The PDK used here is IHP SG13G2 with a modified .lib file: the timing, capacitance and power values were changed, while the .lef, .gds and wire RC files are unchanged. All results below are for the modified .lib, and differ from what the original PDK gives.

$ cat config.mk
export PLATFORM = ihp-sg13g2
export DESIGN_NAME = alu_seq_unit
export DESIGN_NICKNAME = d
export VERILOG_FILES = /design/src/rtl/alu_seq_unit_pkg.sv /design/src/rtl/alu_seq_unit_comb.sv /design/src/rtl/alu_seq_unit.sv
export SDC_FILE = /design/constraint.sdc
export NUM_CORES = 1
export LEC_CHECK = 0
export BUFFER_PORTS_ARGS = -buffer_cell sg13g2_buf_1
export CAP_MARGIN = 40
export CORE_MARGIN = 24
export CORE_UTILIZATION = 67
export DETAILED_ROUTE_END_ITERATION = 8
export LIB_FILES = /design/modified/sg13g2_stdcell_typ_1p20V_25C.lib
export PLACE_DENSITY = 0.92
export SYNTH_ARGS = -nofsm -noshare
export SYNTH_HDL_FRONTEND = slang
export SYNTH_SLANG_ARGS = --single-unit
$ cat constraint.sdc
create_clock -name clk -period 3.35 [get_ports clk]
set_input_delay 0.1675 -clock clk [delete_from_list [all_inputs] [get_ports clk]]
set_output_delay 0.1675 -clock clk [all_outputs]
set_load 0.02 [all_outputs]
$ cat src/rtl/alu_seq_unit_pkg.sv
`default_nettype none
// ============================================================================
//  Package : alu_pkg
//  Purpose : Shared definitions for the sequential ALU unit: opcode
//            encodings, FSM state type and flag bit positions.
//  Revision: 1.0  initial release
// ============================================================================
package alu_pkg;

    localparam logic [3:0] OP_ADD  = 4'h0;
    localparam logic [3:0] OP_SUB  = 4'h1;
    localparam logic [3:0] OP_SHL  = 4'h2;
    localparam logic [3:0] OP_SHR  = 4'h3;
    localparam logic [3:0] OP_CMP  = 4'h4;
    localparam logic [3:0] OP_AND  = 4'h5;
    localparam logic [3:0] OP_OR   = 4'h6;
    localparam logic [3:0] OP_XOR  = 4'h7;
    localparam logic [3:0] OP_NAND = 4'h8;
    localparam logic [3:0] OP_NOR  = 4'h9;
    localparam logic [3:0] OP_XNOR = 4'hA;
    localparam logic [3:0] OP_NOT  = 4'hB;
    localparam logic [3:0] OP_NEG  = 4'hC;
    localparam logic [3:0] OP_STO  = 4'hD;
    localparam logic [3:0] OP_SWP  = 4'hE;
    localparam logic [3:0] OP_LOAD = 4'hF;

    typedef enum logic [0:0] {
        ST_IDLE  = 1'b0,
        ST_SHIFT = 1'b1
    } state_t;

    // Bit positions inside the packed flag vector
    localparam int FLAG_Z = 0;
    localparam int FLAG_N = 1;
    localparam int FLAG_C = 2;
    localparam int FLAG_V = 3;
    localparam int FLAG_W = 4;

endpackage
`default_nettype wire

$ cat src/rtl/alu_seq_unit_comb.sv
`default_nettype none
// ============================================================================
//  Module  : alu_comb
//  Purpose : Purely combinational next-state compute for every op that
//            retires on its accept edge (all ops except SHL/SHR with n>0).
//  Ports   : op         opcode
//            a, b       current A and B registers
//            data       load value (LOAD only)
//            flags_in   current flags {V,C,N,Z}
//            a_next     next A
//            b_next     next B (differs from b only for SWP)
//            flags_next next flags
//  Revision: 1.0  initial release
// ============================================================================
module alu_comb
    import alu_pkg::*;
#(
    parameter int WIDTH = 8
) (
    input  logic [3:0]        op,
    input  logic [WIDTH-1:0]  a,
    input  logic [WIDTH-1:0]  b,
    input  logic [WIDTH-1:0]  data,
    input  logic [FLAG_W-1:0] flags_in,
    output logic [WIDTH-1:0]  a_next,
    output logic [WIDTH-1:0]  b_next,
    output logic [FLAG_W-1:0] flags_next
);

    localparam int MSB = WIDTH - 1;

    logic [WIDTH:0]   add_sum;
    logic [WIDTH:0]   sub_sum;
    logic [WIDTH-1:0] neg_val;
    logic [WIDTH-1:0] res;
    logic             wr_a;
    logic             upd_zn;
    logic             upd_cv;
    logic             c_new;
    logic             v_new;

    assign add_sum = {1'b0, a} + {1'b0, b};
    // Carry out of A + ~B + 1 is the "no borrow" indication
    assign sub_sum = {1'b0, a} + {1'b0, ~b} + {{WIDTH{1'b0}}, 1'b1};
    assign neg_val = '0 - a;

    always_comb begin
        res    = a;
        wr_a   = 1'b0;
        upd_zn = 1'b0;
        upd_cv = 1'b0;
        c_new  = 1'b0;
        v_new  = 1'b0;
        b_next = b;
        case (op)
            OP_ADD: begin
                res    = add_sum[WIDTH-1:0];
                wr_a   = 1'b1;
                upd_zn = 1'b1;
                upd_cv = 1'b1;
                c_new  = add_sum[WIDTH];
                v_new  = (a[MSB] == b[MSB]) && (add_sum[MSB] != a[MSB]);
            end
            OP_SUB, OP_CMP: begin
                // CMP computes the same difference but leaves A untouched
                res    = sub_sum[WIDTH-1:0];
                wr_a   = (op == OP_SUB);
                upd_zn = 1'b1;
                upd_cv = 1'b1;
                c_new  = sub_sum[WIDTH];
                v_new  = (a[MSB] != b[MSB]) && (sub_sum[MSB] != a[MSB]);
            end
            OP_SHL, OP_SHR: begin
                // Zero shift count only; non-zero counts run in the FSM
                upd_zn = 1'b1;
                upd_cv = 1'b1;
            end
            OP_AND:  begin res = a & b;    wr_a = 1'b1; upd_zn = 1'b1; upd_cv = 1'b1; end
            OP_OR:   begin res = a | b;    wr_a = 1'b1; upd_zn = 1'b1; upd_cv = 1'b1; end
            OP_XOR:  begin res = a ^ b;    wr_a = 1'b1; upd_zn = 1'b1; upd_cv = 1'b1; end
            OP_NAND: begin res = ~(a & b); wr_a = 1'b1; upd_zn = 1'b1; upd_cv = 1'b1; end
            OP_NOR:  begin res = ~(a | b); wr_a = 1'b1; upd_zn = 1'b1; upd_cv = 1'b1; end
            OP_XNOR: begin res = ~(a ^ b); wr_a = 1'b1; upd_zn = 1'b1; upd_cv = 1'b1; end
            OP_NOT:  begin res = ~a;       wr_a = 1'b1; upd_zn = 1'b1; upd_cv = 1'b1; end
            OP_NEG: begin
                res    = neg_val;
                wr_a   = 1'b1;
                upd_zn = 1'b1;
                upd_cv = 1'b1;
                c_new  = (a == '0);
                v_new  = (a == {1'b1, {(WIDTH-1){1'b0}}});
            end
            OP_SWP: begin
                res    = b;
                wr_a   = 1'b1;
                b_next = a;
            end
            OP_LOAD: begin
                res    = data;
                wr_a   = 1'b1;
                upd_zn = 1'b1;
            end
            default: begin
                // OP_STO: nothing changes, the op only retires
            end
        endcase

        a_next     = wr_a ? res : a;
        flags_next = flags_in;
        if (upd_zn) begin
            flags_next[FLAG_Z] = (res == '0);
            flags_next[FLAG_N] = res[MSB];
        end
        if (upd_cv) begin
            flags_next[FLAG_C] = c_new;
            flags_next[FLAG_V] = v_new;
        end
    end

endmodule
`default_nettype wire

$ cat src/rtl/alu_seq_unit.sv
`default_nettype none
// ============================================================================
//  Module  : alu_seq_unit
//  Purpose : Registered ALU execution unit with accumulator A and operand
//            register B. One op per valid/ready handshake; multi-bit shifts
//            iterate one bit per cycle in the SHIFT state.
//  Ports   : clk, rst          clock, asynchronous active-high reset
//            in_valid/in_ready op handshake (ready only in IDLE)
//            in_op, in_data    opcode and load value
//            out_done          one-cycle retire pulse
//            out_result, out_b A and B registers
//            flag_z/n/c/v      zero, negative, carry, signed overflow
//  Revision: 1.0  initial release
// ============================================================================
module alu_seq_unit
    import alu_pkg::*;
#(
    parameter int               WIDTH     = 8,
    parameter logic [WIDTH-1:0] RESET_VAL = '0
) (
    input  logic             clk,
    input  logic             rst,
    input  logic             in_valid,
    output logic             in_ready,
    input  logic [3:0]       in_op,
    input  logic [WIDTH-1:0] in_data,
    output logic             out_done,
    output logic [WIDTH-1:0] out_result,
    output logic [WIDTH-1:0] out_b,
    output logic             flag_z,
    output logic             flag_n,
    output logic             flag_c,
    output logic             flag_v
);

    localparam int                 SHAMT_W   = $clog2(WIDTH) + 1;
    localparam logic [SHAMT_W-1:0] MAX_SHAMT = SHAMT_W'(WIDTH);

    state_t              state;
    logic [WIDTH-1:0]    a_reg;
    logic [WIDTH-1:0]    b_reg;
    logic [FLAG_W-1:0]   flags;
    logic [SHAMT_W-1:0]  cnt;
    logic                shift_left;
    logic                done_reg;

    logic [WIDTH-1:0]    comb_a;
    logic [WIDTH-1:0]    comb_b;
    logic [FLAG_W-1:0]   comb_flags;
    logic [SHAMT_W-1:0]  shamt_raw;
    logic [SHAMT_W-1:0]  shamt;
    logic                is_shift;
    logic [WIDTH-1:0]    shift_val;
    logic                shift_out;

    alu_comb #(.WIDTH(WIDTH)) u_comb (
        .op         (in_op),
        .a          (a_reg),
        .b          (b_reg),
        .data       (in_data),
        .flags_in   (flags),
        .a_next     (comb_a),
        .b_next     (comb_b),
        .flags_next (comb_flags)
    );

    // Shift count saturates at WIDTH: anything larger clears A just the same
    assign shamt_raw = b_reg[SHAMT_W-1:0];
    assign shamt     = (shamt_raw > MAX_SHAMT) ? MAX_SHAMT : shamt_raw;
    assign is_shift  = (in_op == OP_SHL) || (in_op == OP_SHR);

    assign shift_val = shift_left ? {a_reg[WIDTH-2:0], 1'b0} : {1'b0, a_reg[WIDTH-1:1]};
    assign shift_out = shift_left ? a_reg[WIDTH-1] : a_reg[0];

    always_ff @(posedge clk or posedge rst) begin
        if (rst) begin
            state      <= ST_IDLE;
            a_reg      <= RESET_VAL;
            b_reg      <= RESET_VAL;
            flags      <= '0;
            cnt        <= '0;
            shift_left <= 1'b0;
            done_reg   <= 1'b0;
        end else begin
            done_reg <= 1'b0;
            case (state)
                ST_IDLE: begin
                    if (in_valid) begin
                        if (is_shift && (shamt != '0)) begin
                            cnt        <= shamt;
                            shift_left <= (in_op == OP_SHL);
                            state      <= ST_SHIFT;
                        end else begin
                            a_reg    <= comb_a;
                            b_reg    <= comb_b;
                            flags    <= comb_flags;
                            done_reg <= 1'b1;
                        end
                    end
                end
                ST_SHIFT: begin
                    a_reg         <= shift_val;
                    flags[FLAG_Z] <= (shift_val == '0);
                    flags[FLAG_N] <= shift_val[WIDTH-1];
                    flags[FLAG_C] <= shift_out;
                    flags[FLAG_V] <= 1'b0;
                    cnt           <= cnt - SHAMT_W'(1);
                    if (cnt == SHAMT_W'(1)) begin
                        state    <= ST_IDLE;
                        done_reg <= 1'b1;
                    end
                end
                default: state <= ST_IDLE;
            endcase
        end
    end

    assign in_ready   = (state == ST_IDLE);
    assign out_done   = done_reg;
    assign out_result = a_reg;
    assign out_b      = b_reg;
    assign flag_z     = flags[FLAG_Z];
    assign flag_n     = flags[FLAG_N];
    assign flag_c     = flags[FLAG_C];
    assign flag_v     = flags[FLAG_V];

endmodule
`default_nettype wire
$ cat ihp-sg13g2_excerpts/config.mk
# From ihp-sg13g2/config.mk (excerpt)
# A value set with ?= is a default, which the design's own settings replace.
export DONT_USE_CELLS += \
sg13g2_lgcp_1 \
sg13g2_sighold \
sg13g2_slgcp_1 \
sg13g2_dfrbp_2
export CORE_MARGIN ?= 17.5
export PLACE_DENSITY ?= 0.65
export MIN_ROUTING_LAYER    ?= Metal2
export MAX_ROUTING_LAYER    ?= Metal5
$ cat ihp-sg13g2_excerpts/tech.lef
# From ihp-sg13g2/lef/sg13g2_tech.lef (excerpt)
LAYER Metal2
  TYPE ROUTING ;
  DIRECTION VERTICAL ;
  PITCH 0.48 ;
  WIDTH 0.20 ;
END Metal2
LAYER Metal3
  TYPE ROUTING ;
  DIRECTION HORIZONTAL ;
  PITCH 0.42 ;
  WIDTH 0.20 ;
END Metal3
LAYER Metal4
  TYPE ROUTING ;
  DIRECTION VERTICAL ;
  PITCH 0.48 ;
  WIDTH 0.20 ;
END Metal4
LAYER Metal5
  TYPE ROUTING ;
  DIRECTION HORIZONTAL ;
  PITCH 0.42 ;
  WIDTH 0.20 ;
END Metal5
# From ihp-sg13g2/lef/sg13g2_stdcell.lef (excerpt)
SITE CoreSite
  CLASS CORE ;
  SIZE 0.48 BY 3.78 ;
END CoreSite
$ cat ihp-sg13g2_excerpts/setRC.tcl
# From ihp-sg13g2/setRC.tcl (excerpt)
# Resistance in kohm and capacitance in pF, per um of wire. Final timing uses extracted values instead.
set_layer_rc -layer Metal2 -resistance 2.53519E-03 -capacitance 1.69121E-04
set_layer_rc -layer Metal3 -resistance 1.54329E-03 -capacitance 1.82832E-04
set_layer_rc -layer Metal4 -resistance 6.31424E-04 -capacitance 1.66454E-04
set_layer_rc -layer Metal5 -resistance 6.84051E-04 -capacitance 8.57431E-05
set_wire_rc -signal -resistance 2.07259E-03 -capacitance 1.73072E-04
set_wire_rc -clock -resistance 2.48603E-03 -capacitance 1.44812E-04
$ cat ihp-sg13g2_excerpts/modified/cells.lib
/* modified .lib: these are not the original PDK's values */
/* An excerpt, not the whole library; the values are the modified ones that the flow read. It holds,
   for a selection of cell families, the type with the most total area after synthesis of the first
   run. It also covers part of the worst setup path after layout of the first run. Some of that
   path's arcs have their delay table, with only the index points near the path's slews and loads.
   Where several tables fit an arc's edges, the slowest sets its delay; tables that set no delay on
   this path are left out. The other tables are samples, cut to their first index points. Other
   cells, attributes and tables are omitted. */
/* /design/modified/sg13g2_stdcell_typ_1p20V_25C.lib (modified) */
library (sg13g2_stdcell_typ_1p20V_25C) {
  delay_model : table_lookup;
  capacitive_load_unit (1,pf);
  leakage_power_unit : "1pW";
  time_unit : "1ns";
  voltage_unit : "1V";
  input_threshold_pct_fall : 50;
  input_threshold_pct_rise : 50;
  nom_voltage : 1.2;
  output_threshold_pct_fall : 50;
  output_threshold_pct_rise : 50;
  slew_lower_threshold_pct_fall : 20;
  slew_lower_threshold_pct_rise : 20;
  slew_upper_threshold_pct_fall : 80;
  slew_upper_threshold_pct_rise : 80;
  power_lut_template (POWER_7x7ds1) {
    variable_1 : input_transition_time;
    variable_2 : total_output_net_capacitance;
  }
  lu_table_template (TIMING_DELAY_7x7ds1) {
    variable_1 : input_net_transition;
    variable_2 : total_output_net_capacitance;
  }
  power_lut_template (passive_POWER_7x1ds1) {
    variable_1 : input_transition_time;
  }
  cell (sg13g2_a21o_1) {
    area : 12.7008;
    pin (X) {
      direction : "output";
      function : "((A1*A2)+B1)";
      timing () {
        related_pin : "A1";
        timing_sense : positive_unate;
        timing_type : combinational;
        when : "!B1";
        cell_rise (TIMING_DELAY_7x7ds1) {
          index_1 ("0.174, 0.3294");
          index_2 ("0.001, 0.0234");
          values ( \
            "0.109392, 0.164785", \
            "0.138227, 0.194673" \
          );
        }
      }
    }
    pin (A1) {
      direction : "input";
      capacitance : 0.00334262;
    }
    pin (A2) {
      direction : "input";
      capacitance : 0.00345303;
    }
    pin (B1) {
      direction : "input";
      capacitance : 0.0032369;
    }
  }
  cell (sg13g2_a21oi_1) {
    area : 9.072;
    cell_leakage_power : 104.174;
    pin (Y) {
      direction : "output";
      function : "!((A1*A2)+B1)";
    }
    pin (A1) {
      direction : "input";
      capacitance : 0.00370712;
    }
    pin (A2) {
      direction : "input";
      capacitance : 0.00375087;
    }
    pin (B1) {
      direction : "input";
      capacitance : 0.0035403;
    }
  }
  cell (sg13g2_and2_1) {
    area : 9.072;
    cell_leakage_power : 97.7031;
    pin (X) {
      direction : "output";
      function : "(A*B)";
      timing () {
        related_pin : "A";
        timing_sense : positive_unate;
        timing_type : combinational;
        cell_rise (TIMING_DELAY_7x7ds1) {
          index_1 ("0.0186, 0.0966");
          index_2 ("0.001, 0.0234, 0.039");
          values ( \
            "0.0835348, 0.170203, 0.225269", \
            "0.124094, 0.211989, 0.266959" \
          );
        }
      }
    }
    pin (A) {
      direction : "input";
      capacitance : 0.00322905;
    }
    pin (B) {
      direction : "input";
      capacitance : 0.00322087;
    }
  }
  cell (sg13g2_buf_1) {
    area : 7.2576;
    cell_leakage_power : 86.0473;
    pin (X) {
      direction : "output";
      function : "A";
      timing () {
        related_pin : "A";
        timing_sense : positive_unate;
        timing_type : combinational;
        cell_rise (TIMING_DELAY_7x7ds1) {
          index_1 ("0.0966, 0.174");
          index_2 ("0.039, 0.0648, 0.108");
          values ( \
            "0.136941, 0.18793, 0.273367", \
            "0.152184, 0.203258, 0.288581" \
          );
        }
      }
    }
    pin (A) {
      direction : "input";
      capacitance : 0.00242183;
    }
  }
  cell (sg13g2_dfrbpq_1) {
    area : 48.9888;
    cell_leakage_power : 260.363;
    pin (Q) {
      direction : "output";
      function : "IQ";
      timing () {
        related_pin : "CLK";
        timing_sense : non_unate;
        timing_type : rising_edge;
        cell_rise (TIMING_DELAY_7x7ds1) {
          index_1 ("0.0186, 0.0966");
          index_2 ("0.001, 0.0234, 0.039, 0.0648");
          values ( \
            "0.165691, 0.234849, 0.280764, 0.356947", \
            "0.205516, 0.275284, 0.321322, 0.397125" \
          );
        }
      }
    }
    pin (CLK) {
      direction : "input";
      capacitance : 0.00274198;
      internal_power () {
        rise_power (passive_POWER_7x1ds1) {
          index_1 ("0.0186, 0.0966");
          values ( \
            "0.0109363, 0.0105539" \
          );
        }
      }
    }
    pin (D) {
      direction : "input";
      capacitance : 0.00140542;
    }
    pin (RESET_B) {
      direction : "input";
      capacitance : 0.00503579;
    }
    ff (IQ,IQN) {
      clear : "RESET_B'";
      clocked_on : "CLK";
      next_state : "D";
    }
  }
  cell (sg13g2_inv_1) {
    area : 5.4432;
    cell_leakage_power : 30.8716;
    pin (Y) {
      direction : "output";
      function : "!(A)";
      timing () {
        related_pin : "A";
        timing_sense : negative_unate;
        timing_type : combinational;
        cell_rise (TIMING_DELAY_7x7ds1) {
          index_1 ("0.0186, 0.0966, 0.174");
          index_2 ("0.001, 0.0234");
          values ( \
            "0.0156292, 0.0645216", \
            "0.0302734, 0.096808", \
            "0.0375891, 0.122383" \
          );
        }
      }
    }
    pin (A) {
      direction : "input";
      capacitance : 0.0026954;
    }
  }
  cell (sg13g2_mux2_1) {
    area : 18.144;
    cell_leakage_power : 246.339;
    pin (X) {
      direction : "output";
      function : "(!S*A0)+(S*A1)";
      timing () {
        related_pin : "A0";
        timing_sense : positive_unate;
        timing_type : combinational;
        cell_rise (TIMING_DELAY_7x7ds1) {
          index_1 ("0.0186, 0.0966");
          index_2 ("0.001, 0.0234, 0.039");
          values ( \
            "0.0972031, 0.184091, 0.238706", \
            "0.140898, 0.228195, 0.282929" \
          );
        }
      }
    }
    pin (A0) {
      direction : "input";
      capacitance : 0.00342008;
    }
    pin (A1) {
      direction : "input";
      capacitance : 0.00354807;
    }
    pin (S) {
      direction : "input";
      capacitance : 0.00621188;
    }
  }
  cell (sg13g2_nand2_1) {
    area : 7.2576;
    cell_leakage_power : 67.4338;
    pin (Y) {
      direction : "output";
      function : "!(A*B)";
      internal_power () {
        related_pin : "B";
        rise_power (POWER_7x7ds1) {
          index_1 ("0.0186, 0.0966, 0.174");
          index_2 ("0.001, 0.0234");
          values ( \
            "0.00163043, 0.00175375", \
            "0.00150292, 0.00163996", \
            "0.00160016, 0.00158842" \
          );
        }
      }
    }
    pin (A) {
      direction : "input";
      capacitance : 0.0026262;
    }
    pin (B) {
      direction : "input";
      capacitance : 0.00271009;
    }
  }
  cell (sg13g2_nand2b_2) {
    area : 14.5152;
    pin (Y) {
      direction : "output";
      function : "!(!A_N*B)";
      timing () {
        related_pin : "A_N";
        timing_sense : positive_unate;
        timing_type : combinational;
        cell_rise (TIMING_DELAY_7x7ds1) {
          index_1 ("0.0966, 0.174");
          index_2 ("0.001, 0.0468");
          values ( \
            "0.115899, 0.190374", \
            "0.144657, 0.220355" \
          );
        }
      }
    }
    pin (A_N) {
      direction : "input";
      capacitance : 0.00200171;
    }
    pin (B) {
      direction : "input";
      capacitance : 0.00511025;
    }
  }
  cell (sg13g2_nor2_1) {
    area : 7.2576;
    cell_leakage_power : 55.5587;
    pin (Y) {
      direction : "output";
      function : "!(A+B)";
    }
    pin (A) {
      direction : "input";
      capacitance : 0.0031319;
    }
    pin (B) {
      direction : "input";
      capacitance : 0.00300663;
    }
  }
  cell (sg13g2_nor2_2) {
    area : 10.8864;
    pin (Y) {
      direction : "output";
      function : "!(A+B)";
      timing () {
        related_pin : "A";
        timing_sense : negative_unate;
        timing_type : combinational;
        cell_fall (TIMING_DELAY_7x7ds1) {
          index_1 ("0.0966, 0.174, 0.3294");
          index_2 ("0.0234, 0.039");
          values ( \
            "0.105761, 0.130743", \
            "0.137756, 0.169145", \
            "0.184619, 0.226246" \
          );
        }
      }
    }
    pin (A) {
      direction : "input";
      capacitance : 0.00597742;
    }
    pin (B) {
      direction : "input";
      capacitance : 0.00577245;
    }
  }
  cell (sg13g2_o21ai_1) {
    area : 9.072;
    cell_leakage_power : 59.5208;
    pin (Y) {
      direction : "output";
      function : "!((A1+A2)*B1)";
      timing () {
        related_pin : "A2";
        timing_sense : negative_unate;
        timing_type : combinational;
        cell_rise (TIMING_DELAY_7x7ds1) {
          index_1 ("0.0186, 0.0966");
          index_2 ("0.001, 0.0234");
          values ( \
            "0.0514657, 0.1904", \
            "0.0773497, 0.221753" \
          );
        }
      }
      internal_power () {
        related_pin : "B1";
        rise_power (POWER_7x7ds1) {
          index_1 ("0.0186, 0.0966, 0.174");
          index_2 ("0.001, 0.0234");
          values ( \
            "0.00122556, 0.00159721", \
            "0.00111457, 0.0014264", \
            "0.00122187, 0.00132172" \
          );
        }
      }
    }
    pin (A1) {
      direction : "input";
      capacitance : 0.00397843;
    }
    pin (A2) {
      direction : "input";
      capacitance : 0.00394191;
    }
    pin (B1) {
      direction : "input";
      capacitance : 0.00378736;
    }
  }
  cell (sg13g2_or2_1) {
    area : 9.072;
    cell_leakage_power : 117.193;
    pin (X) {
      direction : "output";
      function : "(A+B)";
      timing () {
        related_pin : "A";
        timing_sense : positive_unate;
        timing_type : combinational;
        cell_rise (TIMING_DELAY_7x7ds1) {
          index_1 ("0.0186, 0.0966, 0.174");
          index_2 ("0.001, 0.0234, 0.039");
          values ( \
            "0.0620034, 0.134575, 0.182351", \
            "0.102883, 0.176031, 0.223865", \
            "0.129247, 0.20335, 0.25114" \
          );
        }
      }
    }
    pin (A) {
      direction : "input";
      capacitance : 0.00303656;
    }
    pin (B) {
      direction : "input";
      capacitance : 0.00282546;
    }
  }
  cell (sg13g2_xnor2_1) {
    area : 14.5152;
    cell_leakage_power : 105.174;
    pin (Y) {
      direction : "output";
      function : "!(A^B)";
      timing () {
        related_pin : "B";
        timing_sense : positive_unate;
        timing_type : combinational;
        when : "A";
        cell_fall (TIMING_DELAY_7x7ds1) {
          index_1 ("0.0186, 0.0966");
          index_2 ("0.001, 0.0234");
          values ( \
            "0.0611489, 0.138711", \
            "0.0883643, 0.167978" \
          );
        }
      }
    }
    pin (A) {
      direction : "input";
      capacitance : 0.00736454;
    }
    pin (B) {
      direction : "input";
      capacitance : 0.00666569;
    }
  }
}
The following results are with the modified .lib, not the original.
Word level (Yosys, flattened, before mapping)
Cells that the tools add are included.
{ "totals": {"ff_bits": 27, "in_bits": 15, "output_inout_bits": 22, "word_cells": 98} }
{ "op_classes": {"n_addsub": 5, "order_cmp": 1, "n_eq_ne": 26, "mux": 29, "n_bitwise": 10, "n_reduce_logical": 19} }
{ "ops": {"columns": ["operator", "count"], "rows": [
  ["case mux 8 bit (12 select lines)", 1],
  ["inverter 8 bit", 5],
  ["2-to-1 mux 8 bit", 4],
  ["== test 4 bit (second input constant)", 7],
  ["zero test 8 bit", 3],
  ["2-to-1 mux 4 bit", 5],
  ["adder 8 x 8 -> 9 bit", 2],
  ["== test 4 x 3 -> 1 bit (second input constant)", 4],
  ["case mux 4 bit (2 select lines)", 2],
  ["case mux 8 bit (2 select lines)", 1],
  ["OR reduction 14 bit", 1],
  ["OR reduction 13 bit", 1],
  ["AND reduction 3 bit", 4],
  ["OR reduction 11 bit", 1],
  ["adder 9 x 1 -> 9 bit (second input constant)", 1],
  ["2-to-1 mux 1 bit", 9],
  ["bitwise AND 8 bit", 1],
  ["== test 4 x 1 -> 1 bit (second input constant)", 2],
  ["== test 4 x 2 -> 1 bit (second input constant)", 2],
  ["== test 8 bit (second input constant)", 1],
  ["inequality test 2 x 1 -> 1 bit (second input constant)", 4],
  ["bitwise OR 8 bit", 1],
  ["subtractor 1 x 8 -> 8 bit (first input constant)", 1],
  ["XOR 8 bit", 1],
  ["16 further kinds", 26]
]} }

Depth between registers and ports, before layout
Gate-level depths: netlist of the first run.
{ "logic_depth": {"ltp_word": 10, "ltp_mapped": 13, "ltp_nobuf": 9} }

Modules after synthesis
From an unflattened synthesis of the first run, not the netlist that was laid out.
{ "unflattened": {"cells_unflattened": 579, "area_unflattened_um2": 6839.2} }
{ "by_module_without_submodules": {"columns": ["module", "instances", "cells_each", "area_each_um2", "seq_area_each_um2"], "rows": [
  ["alu_comb", 1, 426, 4196.1, 0.0],
  ["alu_seq_unit", 1, 153, 2643.1, 1322.7]
]} }

Worst setup path before layout of the first run
OpenSTA, ideal clock, no wires.
{ "synth_timing": {"path_kind": "reg2reg", "start": "register a_reg[0] (netlist: out_result[0])", "end": "register flags[3]", "setup_ns": 0.138, "arrival_time_ns": 1.433, "required_ns": 3.212, "slack_ns": 1.779, "stages_incl_launch_ff": 11, "path_buffers": 1, "synth_period_minus_slack_ns": 1.571, "path_cell_list": "dfrbpq_1 -> buf_16 -> nand2b_2 -> a221oi_1 -> nor3_2 -> nor2_2 -> a221oi_1 -> nor2_2 -> mux2_1 -> a22oi_1 -> a221oi_1"} }
{ "synth_via": {"elab_chain_len": 9, "word_cells_on_any_way": 13, "classes_between": "add/sub: 3; eq/ne: 3; mux: 5; reduce/logical: 2"} }
{ "synth_rtl": {"columns": ["element", "line_no", "rtl"], "rows": [
  ["start: declaration", "alu_seq_unit.sv:40", "logic [WIDTH-1:0] a_reg;"],
  ["start signal: assignment", "alu_seq_unit.sv:94", "a_reg <= comb_a;"],
  ["start signal: assignment", "alu_seq_unit.sv:102", "a_reg <= shift_val;"],
  ["adder 8 x 8 -> 9 bit", "alu_seq_unit_comb.sv:44", "assign sub_sum = {1'b0, a} + {1'b0, ~b} + {{WIDTH{1'b0}}, 1'b1};"],
  ["adder 9 x 1 -> 9 bit", "alu_seq_unit_comb.sv:44", null],
  ["inequality test 1 bit", "alu_seq_unit_comb.sv:71", "v_new = (a[MSB] != b[MSB]) && (sub_sum[MSB] != a[MSB]);"],
  ["logical AND 1 bit", "alu_seq_unit_comb.sv:71", null],
  ["case mux 1 bit (3 select lines) *", "alu_seq_unit_comb.sv:55", "case (op)"],
  ["2-to-1 mux 2 bit *", "alu_seq_unit_comb.sv:114", "if (upd_cv) begin"],
  ["2-to-1 mux 4 bit *", "alu_seq_unit.sv:89", "if (is_shift && (shamt != '0)) begin"],
  ["2-to-1 mux 4 bit *", "alu_seq_unit.sv:88", "if (in_valid) begin"],
  ["case mux 4 bit (2 select lines) *", "alu_seq_unit.sv:86", "case (state)"],
  ["end signal: assignment", "alu_seq_unit.sv:96", "flags <= comb_flags;"],
  ["end signal: indexed assignment", "alu_seq_unit.sv:103", "flags[FLAG_Z] <= (shift_val == '0);"],
  ["end signal: indexed assignment", "alu_seq_unit.sv:104", "flags[FLAG_N] <= shift_val[WIDTH-1];"],
  ["end: declaration", "alu_seq_unit.sv:42", "logic [FLAG_W-1:0] flags;"]
]} }
Every way passes the cells marked *; elsewhere a longest branch is shown, timed or not. The select of a mux whose other input is x is not followed.
A chain may end at the register's enable or synchronous reset.

Worst setup path after layout of the first run
{ "layout_timing": {"start": "register a_reg[1] (netlist: out_result[1])", "end": "register a_reg[7] (netlist: out_result[7])"} }
{ "layout_via": {"elab_chain_len": 7, "word_cells_on_any_way": 9, "classes_between": "add/sub: 4; mux: 5"} }
{ "layout_rtl": {"columns": ["element", "line_no", "rtl"], "rows": [
  ["adder 8 x 8 -> 9 bit", "alu_seq_unit_comb.sv:44", null],
  ["adder 9 x 1 -> 9 bit", "alu_seq_unit_comb.sv:44", null],
  ["case mux 8 bit (12 select lines) *", "alu_seq_unit_comb.sv:55", null],
  ["2-to-1 mux 8 bit *", "alu_seq_unit_comb.sv:108", "a_next = wr_a ? res : a;"],
  ["2-to-1 mux 8 bit *", "alu_seq_unit.sv:89", null],
  ["2-to-1 mux 8 bit *", "alu_seq_unit.sv:88", null],
  ["case mux 8 bit (2 select lines) *", "alu_seq_unit.sv:86", null]
]} }
Marks and branches as above.

Cells and area after synthesis of the first run, for the excerpt's cell types
{ "synth_cell_usage": {"columns": ["lib_cell", "count", "area_um2"], "rows": [
  ["dfrbpq_1", 27, 1322.7],
  ["o21ai_1", 86, 780.2],
  ["nand2_1", 60, 435.5],
  ["a21oi_1", 45, 408.2],
  ["nor2_1", 48, 348.4],
  ["buf_1", 35, 254.0],
  ["mux2_1", 12, 217.7],
  ["inv_1", 25, 136.1],
  ["a21o_1", 8, 101.6],
  ["and2_1", 10, 90.7],
  ["or2_1", 10, 90.7],
  ["xnor2_1", 6, 87.1],
  ["nor2_2", 5, 54.4],
  ["nand2b_2", 2, 29.0],
  ["types not in the excerpt (23)", 176, 1980.6],
  ["total", 555, 6337.0]
]} }

Cell delays on the worst setup path of the routed design of the first run
Extracted parasitics: loads include the wires, and delays are computed at the effective capacitance, not at the whole load.
{ "layout_launch": {"path_kind": "reg2reg", "launch_clock_arrival_ns": 0.1356} }
{ "layout_arcs": {"columns": ["lib_cell", "arc", "edges", "input_wire_delay_ns", "input_slew_ns", "fanout", "load_cap_pF", "cell_delay_ns"], "rows": [
  ["dfrbpq_1", "CLK -> Q", "rise -> rise", 0.0000, 0.0327, 7, 0.0375, 0.2833],
  ["buf_1", "A -> X", "rise -> rise", 0.0006, 0.1667, 7, 0.0429, 0.1578],
  ["nand2b_2", "A_N -> Y", "rise -> rise", 0.0003, 0.1280, 2, 0.0098, 0.1420],
  ["a221oi_1", "B2 -> Y", "rise -> fall", 0.0001, 0.0482, 3, 0.0220, 0.1173],
  ["nor3_2", "B -> Y", "fall -> rise", 0.0004, 0.1325, 4, 0.0220, 0.2235],
  ["nor2_2", "B -> Y", "rise -> fall", 0.0003, 0.1995, 5, 0.0238, 0.1376],
  ["a221oi_1", "A2 -> Y", "fall -> rise", 0.0003, 0.0919, 1, 0.0095, 0.1720],
  ["nor2_2", "A -> Y", "rise -> fall", 0.0001, 0.1400, 4, 0.0246, 0.1258],
  ["xnor2_1", "B -> Y", "fall -> fall", 0.0002, 0.0824, 1, 0.0063, 0.1021],
  ["o21ai_1", "A2 -> Y", "fall -> rise", 0.0001, 0.0535, 3, 0.0231, 0.2021],
  ["a21o_1", "A1 -> X", "rise -> rise", 0.0005, 0.2289, 1, 0.0056, 0.1310]
]} }
{ "layout_capture": {"arrival_time_ns": 1.9329, "required_ns": 3.3652, "slack_ns": 1.4324} }

The following results are with the modified .lib, not the original.
==> impl_metrics.env, run 1 <==
export IMPL_status="finished clean"
export IMPL_fp_dieH_um=145
export IMPL_wirelength_um=16300
export IMPL_path_max_fanout=7
export IMPL_design_portCount=37
export IMPL_antenna_found_initial=0
export IMPL_slew_headroom_pct=74.7
export IMPL_fin_crit_sh_pct=57.2
export IMPL_p_comb_share_pct=61.4
export IMPL_yosysSeqAreaShare_pct=20.9
export IMPL_ys_types=37
export IMPL_start_util_pct=69.2
export IMPL_numCtsBuffers=5
export IMPL_finalSetupTns_ns=0
export IMPL_power_density_nw_per_um2=346
export IMPL_ys_flop_type="dfrbpq_1"
export IMPL_yosysWarnings=1
export IMPL_final_nets=613
export IMPL_post_route_util_pct=71.5
export IMPL_dieArea_um2=21100
export IMPL_crit_path_start="out_result[1]$_DFFE_PP0P_"
export IMPL_detail_route_antenna_nets=0
export IMPL_fmax_mhz=521
export IMPL_cts_resized=0
export IMPL_die_w_um=145
export IMPL_drive_above_1_share_pct=3.35
export IMPL_rsz0062_at_grt="no"
export IMPL_crit_slowest_cell="dfrbpq_1"
export IMPL_clock_latency_ns=0.14
export IMPL_drv_fanout=0
export IMPL_setup_worst_path_end="out_result[7]$_DFFE_PP0P_"
export IMPL_drc=0
export IMPL_worst_pin_slew_ns=0.635
export IMPL_core_area_um2=9160
export IMPL_synthCells=555
export IMPL_drt_iter0_markers=714
export IMPL_portBuffers=36
export IMPL_drv_slew=0
export IMPL_grt_start_max_net_pins=9
export IMPL_dr_pass1_iters=5
export IMPL_diodes=0
export IMPL_synthTopCellsByArea="dfrbpq_1, o21ai_1, nand2_1"
export IMPL_cap_violations=0
export IMPL_p_int_mw=1.09
export IMPL_synth_seq_cells=27
export IMPL_hold_violations=0
export IMPL_r2r_start="out_result[1]$_DFFE_PP0P_"
export IMPL_rows=25
export IMPL_final_area_um2=6550
export IMPL_overflow=0
export IMPL_cts_clk_slew_worst_paths_ns=0.04
export IMPL_h_tree_depth=2
export IMPL_place_area_um2=6470
export IMPL_r2r_slack_ns=1.43
export IMPL_worstSetupPathType="register to register"
export IMPL_hold_class="input port to asynchronous set/reset pin"
export IMPL_taps=0
export IMPL_yosysTopAreaCellShare_pct=20.9
export IMPL_cp_slowest_stage_delay_ns=0.28
export IMPL_synth_top_cell_by_area="dfrbpq_1"
export IMPL_reg2reg_depth=10
export IMPL_wl_per_cell_um=27.4
export IMPL_clockBufferDepth=2
export IMPL_min_period_ns=1.92
export IMPL_p_switching_mw=1.18
export IMPL_p_clk_share_pct=5.6
export IMPL_seq_power_share_pct=33.0
export IMPL_path_cells="buf_1 -> nand2b_2 -> a221oi_1 -> nor3_2 -> nor2_2 -> a221oi_1 -> nor2_2 -> xnor2_1 -> o21ai_1 -> a21o_1"
export IMPL_critPathArrivalTime_ns=1.93
export IMPL_dp_hpwl_um=13200
export IMPL_track_usage_pct=10.3
export IMPL_syn_avg_cell_area_um2=11.4
export IMPL_cts_tree="done"
export IMPL_leakagePower_nw=169
export IMPL_finalClockSkew_ns=0.00439
export IMPL_syn_cell_area_um2=6340
export IMPL_syn_num_nets=570
export IMPL_postCtsSetupBuffers=0
export IMPL_fill_cells=488
export IMPL_postCtsHoldBufs=0
export IMPL_cts_sinks=27
export IMPL_gp_congestion=0.528
export IMPL_finalSetupViolCount=0
export IMPL_area_delta_synth_final_pct=3.38
export IMPL_vias=4471
export IMPL_grt_pass1_vias=4051
export IMPL_endpoint_kind="register"
export IMPL_startpoint_type="register"
export IMPL_via_per_inst=7.49
export IMPL_grt_pass1_wl_um=25900
export IMPL_peakVddDrop_v=0.0115
export IMPL_swShare_pct=51.9
export IMPL_cp_required_ns=3.37
export IMPL_ctsRootBufferMaster="buf_4"
export IMPL_reg2reg_to="out_result[7]$_DFFE_PP0P_"
==> registers in the layout, indices dropped and copies added, names as in the netlist <==
signal and cells:
out_b 8, out_result 8, cnt 4, flags 4, out_done 1, shift_left 1, state 1
==> kinds of logic (layout without fill, tap and decap cells) <==
family	count (synthesis)	count (layout)	synth area share [%]
simple gates	243	243	34.0
compound gates	180	180	28.6
buf+inv	84	126	10.9
flops	27	27	20.9
mux	12	12	3.44
xor+xnor	9	9	2.06
==> per-layer routing <==
layer	track usage (%)	wire length, um	vias up
Metal5	0	28	-
Metal4	1.01	2270	7
Metal3	14.8	6910	388
Metal2	27.0	7140	2014
Metal1	-	-	2062
==> cell usage in the layout (no fill, tap or decap), types with 8 or more instances in the layout <==
cell | synthesis | layout
dfrbpq_1 | 27 | 27
nor2b_1 | 8 | 8
buf_1 | 35 | 94
nor4_1 | 9 | 9
mux2_1 | 12 | 12
nor2_1 | 48 | 48
and2_1 | 10 | 10
a22oi_1 | 19 | 19
nand2_1 | 60 | 60
inv_1 | 25 | 25
nand3_1 | 24 | 24
nand2b_1 | 20 | 20
nor3_1 | 20 | 20
a21o_1 | 8 | 8
a21oi_1 | 45 | 45
a221oi_1 | 22 | 22
or2_1 | 10 | 10
nand4_1 | 10 | 10
o21ai_1 | 86 | 86
==> cell usage after synthesis (10+ instances only) <==
| cell | count |
|---|---|
| nand2b_1 | 20 |
| nand4_1 | 10 |
| a221oi_1 | 22 |
| o21ai_1 | 86 |
| a21oi_1 | 45 |
| buf_2 | 16 |
| a22oi_1 | 19 |
| inv_1 | 25 |
| nor3_1 | 20 |
| or2_1 | 10 |
| mux2_1 | 12 |
| nor2_1 | 48 |
| dfrbpq_1 | 27 |
| nand2_1 | 60 |
| buf_1 | 35 |
| and2_1 | 10 |
| nand3_1 | 24 |
==> cell type report <==
cell class	instances	area (um^2)	area share [%]
Clock buffer	6	81.6	1.25
Timing Repair Buffer	94	682	10.4
Inverter	26	143	2.19
Sequential cell	27	1320	20.2
Multi-Input combinational cell	444	4320	66.0
==> power by group through the flow <==
stage               Combinational [mW]  Clock, mW  Sequential [mW]
floorplan                         1.03          0            0.742
global placement                  1.31          0            0.745
detailed placement                1.34          0            0.749
CTS                               1.35      0.128            0.746
global route                      1.51      0.139            0.765
finish                            1.39      0.126            0.748
==> stage by stage <==
step | total power [mW] | hold WS (ns) | std cells | worst slack [ns]
finish | 2.27 | 0.314 | 597 | 1.43
CTS | 2.23 | 0.306 | 597 | 1.48
detailed placement | 2.09 | 0.308 | 591 | 1.41
floorplan | 1.77 | 0.319 | 555 | 1.78
global placement | 2.05 | 0.286 | 591 | 1.46
global route | 2.41 | 0.316 | 597 | 1.32
==> how the worst min path moves through the flow <==
stage | from | to | slack, ns
after detailed placement | flags[3]$_DFFE_PP0P_ | flags[3]$_DFFE_PP0P_ | 0.31
final | rst | out_result[0]$_DFFE_PP0P_ | 0.31
after global routing | rst | out_result[0]$_DFFE_PP0P_ | 0.32
after CTS | rst | out_result[0]$_DFFE_PP0P_ | 0.31
after global placement | flags[3]$_DFFE_PP0P_ | flags[3]$_DFFE_PP0P_ | 0.29
after floorplan | cnt[1]$_DFFE_PP0P_ | cnt[1]$_DFFE_PP0P_ | 0.32
==> worst max-delay path, delay by kind of cell, from the launching register on <==
kind | cells | cell delay, ns
AND/OR/NAND/NOR | 4 | 0.63
AO/OA/AOI/OAI | 4 | 0.62
flip-flops | 1 | 0.28
buffers and inverters | 1 | 0.16
XOR/XNOR | 1 | 0.10
Note: power is estimated with default switching activity, not from simulation.
==> run 2: changes to the inputs <==
--- a/config.mk
+++ b/config.mk
@@ -8,10 +8,10 @@
 export BUFFER_PORTS_ARGS = -buffer_cell sg13g2_buf_1
 export CAP_MARGIN = 40
 export CORE_MARGIN = 24
-export CORE_UTILIZATION = 67
+export CORE_UTILIZATION = 56
 export DETAILED_ROUTE_END_ITERATION = 8
 export LIB_FILES = /design/modified/sg13g2_stdcell_typ_1p20V_25C.lib
-export PLACE_DENSITY = 0.92
+export PLACE_DENSITY = 0.82
 export SYNTH_ARGS = -nofsm -noshare
 export SYNTH_HDL_FRONTEND = slang
 export SYNTH_SLANG_ARGS = --single-unit
==> constraint.sdc (replaced) <==
create_clock -name clk -period 1.7 [get_ports clk]
set_input_delay 0.085 -clock clk [delete_from_list [all_inputs] [get_ports clk]]
set_output_delay 0.085 -clock clk [all_outputs]
set_load 0.02 [all_outputs]
The following results are with the modified .lib, not the original.
==> run 2 against run 1 <==
Clock power grew 100%. Total power increased by 110%. Register-to-register slack worse by 1.4 ns. Cell count increased by 10%. Global-route usage is 0.59 points lower. Maximum frequency increased by 16%. Non-clock buffer count is 60 higher. Largest power group unchanged. Worst hold slack got worse by 0.080 ns. Critical path type unchanged. Highest routed layer unchanged. Die area increased by 13%. Combinational power grew 110%. Clock-buffer cell count is the same. Sequential power rose by 100%.
==> impl_metrics.env, run 2 (synthesis gave the netlist of run 1 again) <==
export IMPL_overflow=0
export IMPL_startpoint_type="register"
export IMPL_portBuffers=36
export IMPL_power_density_nw_per_um2=668
export IMPL_final_nets=673
export IMPL_p_comb_share_pct=62.7
export IMPL_cts_sinks=27
export IMPL_dp_hpwl_um=14200
export IMPL_fin_crit_sh_pct=97.2
export IMPL_vias=4728
export IMPL_cts_clk_slew_worst_paths_ns=0.04
export IMPL_critPathArrivalTime_ns=1.66
export IMPL_area_delta_synth_final_pct=11.4
export IMPL_grt_start_max_net_pins=9
export IMPL_drv_slew=0
export IMPL_setup_ws_ns=0.0477
export IMPL_via_per_inst=7.20
export IMPL_p_int_mw=2.31
export IMPL_cap_violations=0
export IMPL_route_metal4_wl_um=2210
export IMPL_diodes=0
export IMPL_final_cell_mix="buf_1, o21ai_1, nand2_1"
export IMPL_worstSetupPathType="register to register"
export IMPL_drt_iter0_markers=574
export IMPL_place_area_um2=6840
export IMPL_fmax_mhz=605
export IMPL_cp_required_ns=1.71
export IMPL_start_util_pct=58.5
export IMPL_dieArea_um2=23800
export IMPL_postCtsHoldBufs=0
export IMPL_taps=0
export IMPL_dr_pass1_iters=5
export IMPL_rows=27
export IMPL_endpoint_kind="register"
export IMPL_cts_tree="done"
export IMPL_p_switching_mw=2.41
export IMPL_track_usage_pct=9.71
export IMPL_final_area_um2=7060
export IMPL_wl_metal3_um=7490
export IMPL_wl_metal2_um=7830
export IMPL_status="finished clean"
export IMPL_detail_route_antenna_nets=0
export IMPL_path_max_fanout=7
export IMPL_grt_pass1_vias=4204
export IMPL_grt_pass1_wl_um=27300
export IMPL_antenna_found_initial=0
export IMPL_slew_headroom_pct=83.7
export IMPL_wl_per_cell_um=26.7
export IMPL_leakagePower_nw=246
export IMPL_swShare_pct=51.1
export IMPL_seq_power_share_pct=31.9
export IMPL_drive_above_1_share_pct=6.70
export IMPL_p_clk_share_pct=5.4
export IMPL_core_area_um2=10800
export IMPL_fp_dieH_um=154
export IMPL_dpl_worst_slack_ns=-0.0428
export IMPL_numCtsBuffers=5
export IMPL_drc=0
export IMPL_drv_fanout=0
export IMPL_wirelength_um=17600
export IMPL_hold_violations=0
export IMPL_clockBufferDepth=2
export IMPL_worst_pin_slew_ns=0.409
export IMPL_hold_class="input port to asynchronous set/reset pin"
export IMPL_path_cells="buf_1 -> or2_1 -> nand3b_1 -> buf_2 -> a21oi_1 -> a22oi_1 -> nor4_1 -> nand3b_1 -> mux2_1 -> mux2_1"
export IMPL_finalSetupViolCount=0
export IMPL_layout_cells_non_filler=657
export IMPL_min_period_ns=1.65
export IMPL_h_tree_depth=2
export IMPL_finalClockSkew_ns=0.00424
export IMPL_mostFrequentLayoutCell="buf_1"
export IMPL_dp_cells=639
export IMPL_crit_slowest_cell="nor4_1"
export IMPL_gp_congestion=0.501
export IMPL_die_w_um=154
export IMPL_cp_slowest_stage_delay_ns=0.24
export IMPL_post_route_util_pct=65.2
export IMPL_design_portCount=37
export IMPL_ctsRootBufferMaster="buf_4"
export IMPL_clock_latency_ns=0.14
export IMPL_peakVddDrop_v=0.0136
run 2: worst max-delay path: cells and delay by family (launching register included):
kind                   cells  cell delay, ns
AOI/OAI and AO/OA          2            0.12
buffers and inverters      2            0.15
DFF                        1            0.23
muxes                      2            0.34
and+or+nand+nor            4            0.69
run 2: final cells by class:
type,instances,area (um^2)
clock buffer,6,81.6
fill,602,3770
inverter,26,143
multi-input combinational,444,4350
sequential,27,1330
timing repair buffer,154,1150
run 2: power by group through the flow:
stage,registers [mW],logic (mW),clock network [mW]
finish,1.51,2.96,0.254
global placement,1.49,2.68,0
global route,1.54,3.20,0.277
detailed placement,1.50,2.75,0
floorplan,1.46,2.03,0
CTS,1.49,2.78,0.254
run 2: repair_timing:
| action | in CTS | in global routing |
|---|---|---|
| setup endpoints to repair | 1 | 9 |
| setup buffers | 2 | 10 |
| cloned | 0 | 0 |
| resized for setup | 0 | 14 |
| pin swaps | 0 | 13 |
run 2: layer usage:
metal   vias to the layer above  share of wire, %  global-route usage, %
Metal1                     2195                 -                      -
Metal2                     2149                45                   24.7
Metal3                      376                43                   14.4
Metal4                        8                13                   1.15
Metal5                        -              0.15                      0
run 2: metrics by stage:
step | hold slack, ns | power [mW] | TNS (ns)
after floorplan | 0.237 | 3.49 | 0
after global placement | 0.290 | 4.17 | -0.00718
after detailed placement | 0.299 | 4.25 | -0.0759
after CTS | 0.236 | 4.52 | 0
after global routing | 0.249 | 5.01 | -0.0852
final | 0.234 | 4.72 | 0
run 2: path summary, 6_finish.rpt:
path | start | end | slack [ns] | depth (start not counted)
min in group clk | in_valid | out_done$_DFF_PP0_ | 0.27 | 4
worst max-delay path | out_result[1]$_DFFE_PP0P_ | out_result[5]$_DFFE_PP0P_ | 0.05 | 10
worst max register to register | out_result[1]$_DFFE_PP0P_ | out_result[5]$_DFFE_PP0P_ | 0.05 | 10
worst min-delay path | rst | out_done$_DFF_PP0_ | 0.23 | 2
worst min register to register | flags[3]$_DFFE_PP0P_ | flags[3]$_DFFE_PP0P_ | 0.31 | 2
max in group asynchronous | rst | cnt[3]$_DFFE_PP0P_ | 1.09 | 4
==> run 3: changes to the inputs <==
--- a/config.mk
+++ b/config.mk
@@ -7,6 +7,7 @@
 export LEC_CHECK = 0
 export BUFFER_PORTS_ARGS = -buffer_cell sg13g2_buf_1
 export CAP_MARGIN = 40
+export CORE_ASPECT_RATIO = 0.8
 export CORE_MARGIN = 24
 export CORE_UTILIZATION = 56
 export DETAILED_ROUTE_END_ITERATION = 8
The following results are with the modified .lib, not the original.
==> run 3 against run 2 <==
Combinational power increased by 2%. Register-to-register slack about the same. Maximum frequency increased by 0.23%. Global-route usage increased by 0.44 points. First-iteration DRC count increased by 1.9%. Sequential share of layout area decreased by 0.23 points. Design area increased by 0.80%. Critical path depth decreased by 1. Routed wire length increased by 4.3%. Utilization increased by 0.95 points. Clock skew increased by 0.0034 ns. Largest power group unchanged. Highest routed layer unchanged.
==> impl_metrics.env, run 3 (synthesis gave the netlist of run 1 again) <==
export IMPL_r2r_start="out_result[2]$_DFFE_PP0P_"
export IMPL_fill_cells=603
export IMPL_worst_pin_slew_ns=0.514
export IMPL_path_cells="buf_1 -> nor2b_2 -> nor3_2 -> nor2_2 -> a221oi_1 -> o21ai_1 -> nor4_2 -> nand3b_1 -> o21ai_1"
export IMPL_dieArea_um2=23900
export IMPL_route_metal4_wl_um=2030
export IMPL_fp_dieH_um=143
export IMPL_vias=4733
export IMPL_cp_required_ns=1.70
export IMPL_track_usage_pct=10.2
export IMPL_cts_tree="done"
export IMPL_via_per_inst=7.18
export IMPL_wl_metal3_um=8330
export IMPL_die_w_um=167
export IMPL_hold_class="input port to asynchronous set/reset pin"
export IMPL_hold_violations=0
export IMPL_finalSetupViolCount=0
export IMPL_startpoint_type="register"
export IMPL_crit_slowest_cell="nor3_2"
export IMPL_dr_pass1_iters=5
export IMPL_start_util_pct=58.9
export IMPL_slew_headroom_pct=79.5
export IMPL_path_max_fanout=8
export IMPL_drv_slew=0
export IMPL_detail_route_antenna_nets=0
export IMPL_overflow=0
export IMPL_dp_hpwl_um=14800
export IMPL_mostFrequentLayoutCell="buf_1"
export IMPL_cap_violations=0
export IMPL_portBuffers=36
export IMPL_drv_fanout=0
export IMPL_grt_pass1_wl_um=28800
export IMPL_worstSetupPathType="register to register"
export IMPL_status="finished clean"
export IMPL_h_tree_depth=2
export IMPL_fmax_mhz=607
export IMPL_peakVddDrop_v=0.0162
export IMPL_layout_cells_non_filler=659
export IMPL_place_area_um2=6920
export IMPL_rows=24
export IMPL_r2r_slack_ns=0.05
export IMPL_area_delta_synth_final_pct=12.3
export IMPL_clock_latency_ns=0.14
export IMPL_final_nets=675
export IMPL_setup_ws_ns=0.0514
export IMPL_endpoint_kind="register"
export IMPL_wirelength_um=18300
export IMPL_reg2reg_depth=9
export IMPL_cp_slowest_stage_delay_ns=0.23
export IMPL_leakagePower_nw=233
export IMPL_wl_metal2_um=7840
export IMPL_fin_crit_sh_pct=97.0
export IMPL_wl_per_cell_um=27.8
export IMPL_dp_cells=645
export IMPL_cts_sinks=27
export IMPL_ctsRootBufferMaster="buf_4"
export IMPL_dpl_worst_slack_ns=0.0149
export IMPL_crit_top_cell="o21ai_1"
export IMPL_drc=0
export IMPL_final_area_um2=7110
export IMPL_clockBufferDepth=2
export IMPL_finalClockSkew_ns=0.00762
export IMPL_postCtsHoldBufs=0
export IMPL_final_cell_mix="buf_1, o21ai_1, nand2_1"
export IMPL_drt_iter0_markers=585
export IMPL_cp_top_family="simple AND/OR/NAND/NOR gates"
export IMPL_rsz0062_at_grt="yes"
export IMPL_p_total_mw=4.75
export IMPL_grt_start_max_net_pins=9
export IMPL_min_period_ns=1.65
export IMPL_critPathArrivalTime_ns=1.65
export IMPL_gp_congestion=0.546
export IMPL_design_portCount=37
export IMPL_reg2reg_to="flags[0]$_DFFE_PP0P_"
export IMPL_antenna_found_initial=0
export IMPL_core_area_um2=10800
export IMPL_crit_buf_inv=1
export IMPL_taps=0
export IMPL_power_density_nw_per_um2=668
export IMPL_cts_clk_slew_worst_paths_ns=0.04
export IMPL_diodes=0
export IMPL_grt_pass1_vias=4331
export IMPL_drive_above_1_share_pct=6.53
export IMPL_numCtsBuffers=5
## run 3: layout make-up
class	instances	area, um^2	share of cell area, %
sequential	27	1330	18.7
clock buffer	6	81.6	1.15
multi-input combinational	444	4360	61.3
timing repair buffer	156	1200	16.9
inverter	26	143	2.01
## run 3: worst max path at each step
stage	start	to	slack (ns)	depth (start not counted)
2_1_floorplan	out_result[0]$_DFFE_PP0P_	flags[3]$_DFFE_PP0P_	0.13	10
3_3_place_gp	in_op[1]	out_result[5]$_DFFE_PP0P_	0.07	13
3_5_place_dp	out_result[1]$_DFFE_PP0P_	flags[0]$_DFFE_PP0P_	0.01	10
4_1_cts	out_result[1]$_DFFE_PP0P_	flags[0]$_DFFE_PP0P_	0.02	10
5_1_grt	out_result[1]$_DFFE_PP0P_	flags[0]$_DFFE_PP0P_	-0.04	9
6_report	out_result[2]$_DFFE_PP0P_	flags[0]$_DFFE_PP0P_	0.05	9
## run 3: what timing repair did
item,4_1_cts,5_1_grt
cloned,0,0
pin swaps,0,11
setup buffers,2,6
setup endpoints to repair,1,7
gates resized for setup,0,12
## run 3: metrics by stage
| stage | setup TNS (ns) | hold slack, ns | util [%] |
|---|---|---|---|
| after global routing | -0.0425 | 0.221 | 66.1 |
| after floorplan | 0 | 0.237 | - |
| after detailed placement | 0 | 0.292 | 64.4 |
| after CTS | 0 | 0.209 | 65.3 |
| final | 0 | 0.197 | 66.1 |
| after global placement | 0 | 0.289 | 64.4 |
## run 3: routing by layer
metal   up-vias  share of wire [%]  global-route usage [%]
Metal5        -               0.66                       0
Metal4       18                 11                   0.369
Metal3      375                 45                    15.9
Metal2     2151                 43                    25.7
Metal1     2189                  -                       -
## run 3: power breakdown
group | internal [mW] | total [mW] | switching [mW]
logic | 0.935 | 3.02 | 2.08
registers | 1.25 | 1.48 | 0.230
clock network | 0.111 | 0.254 | 0.143
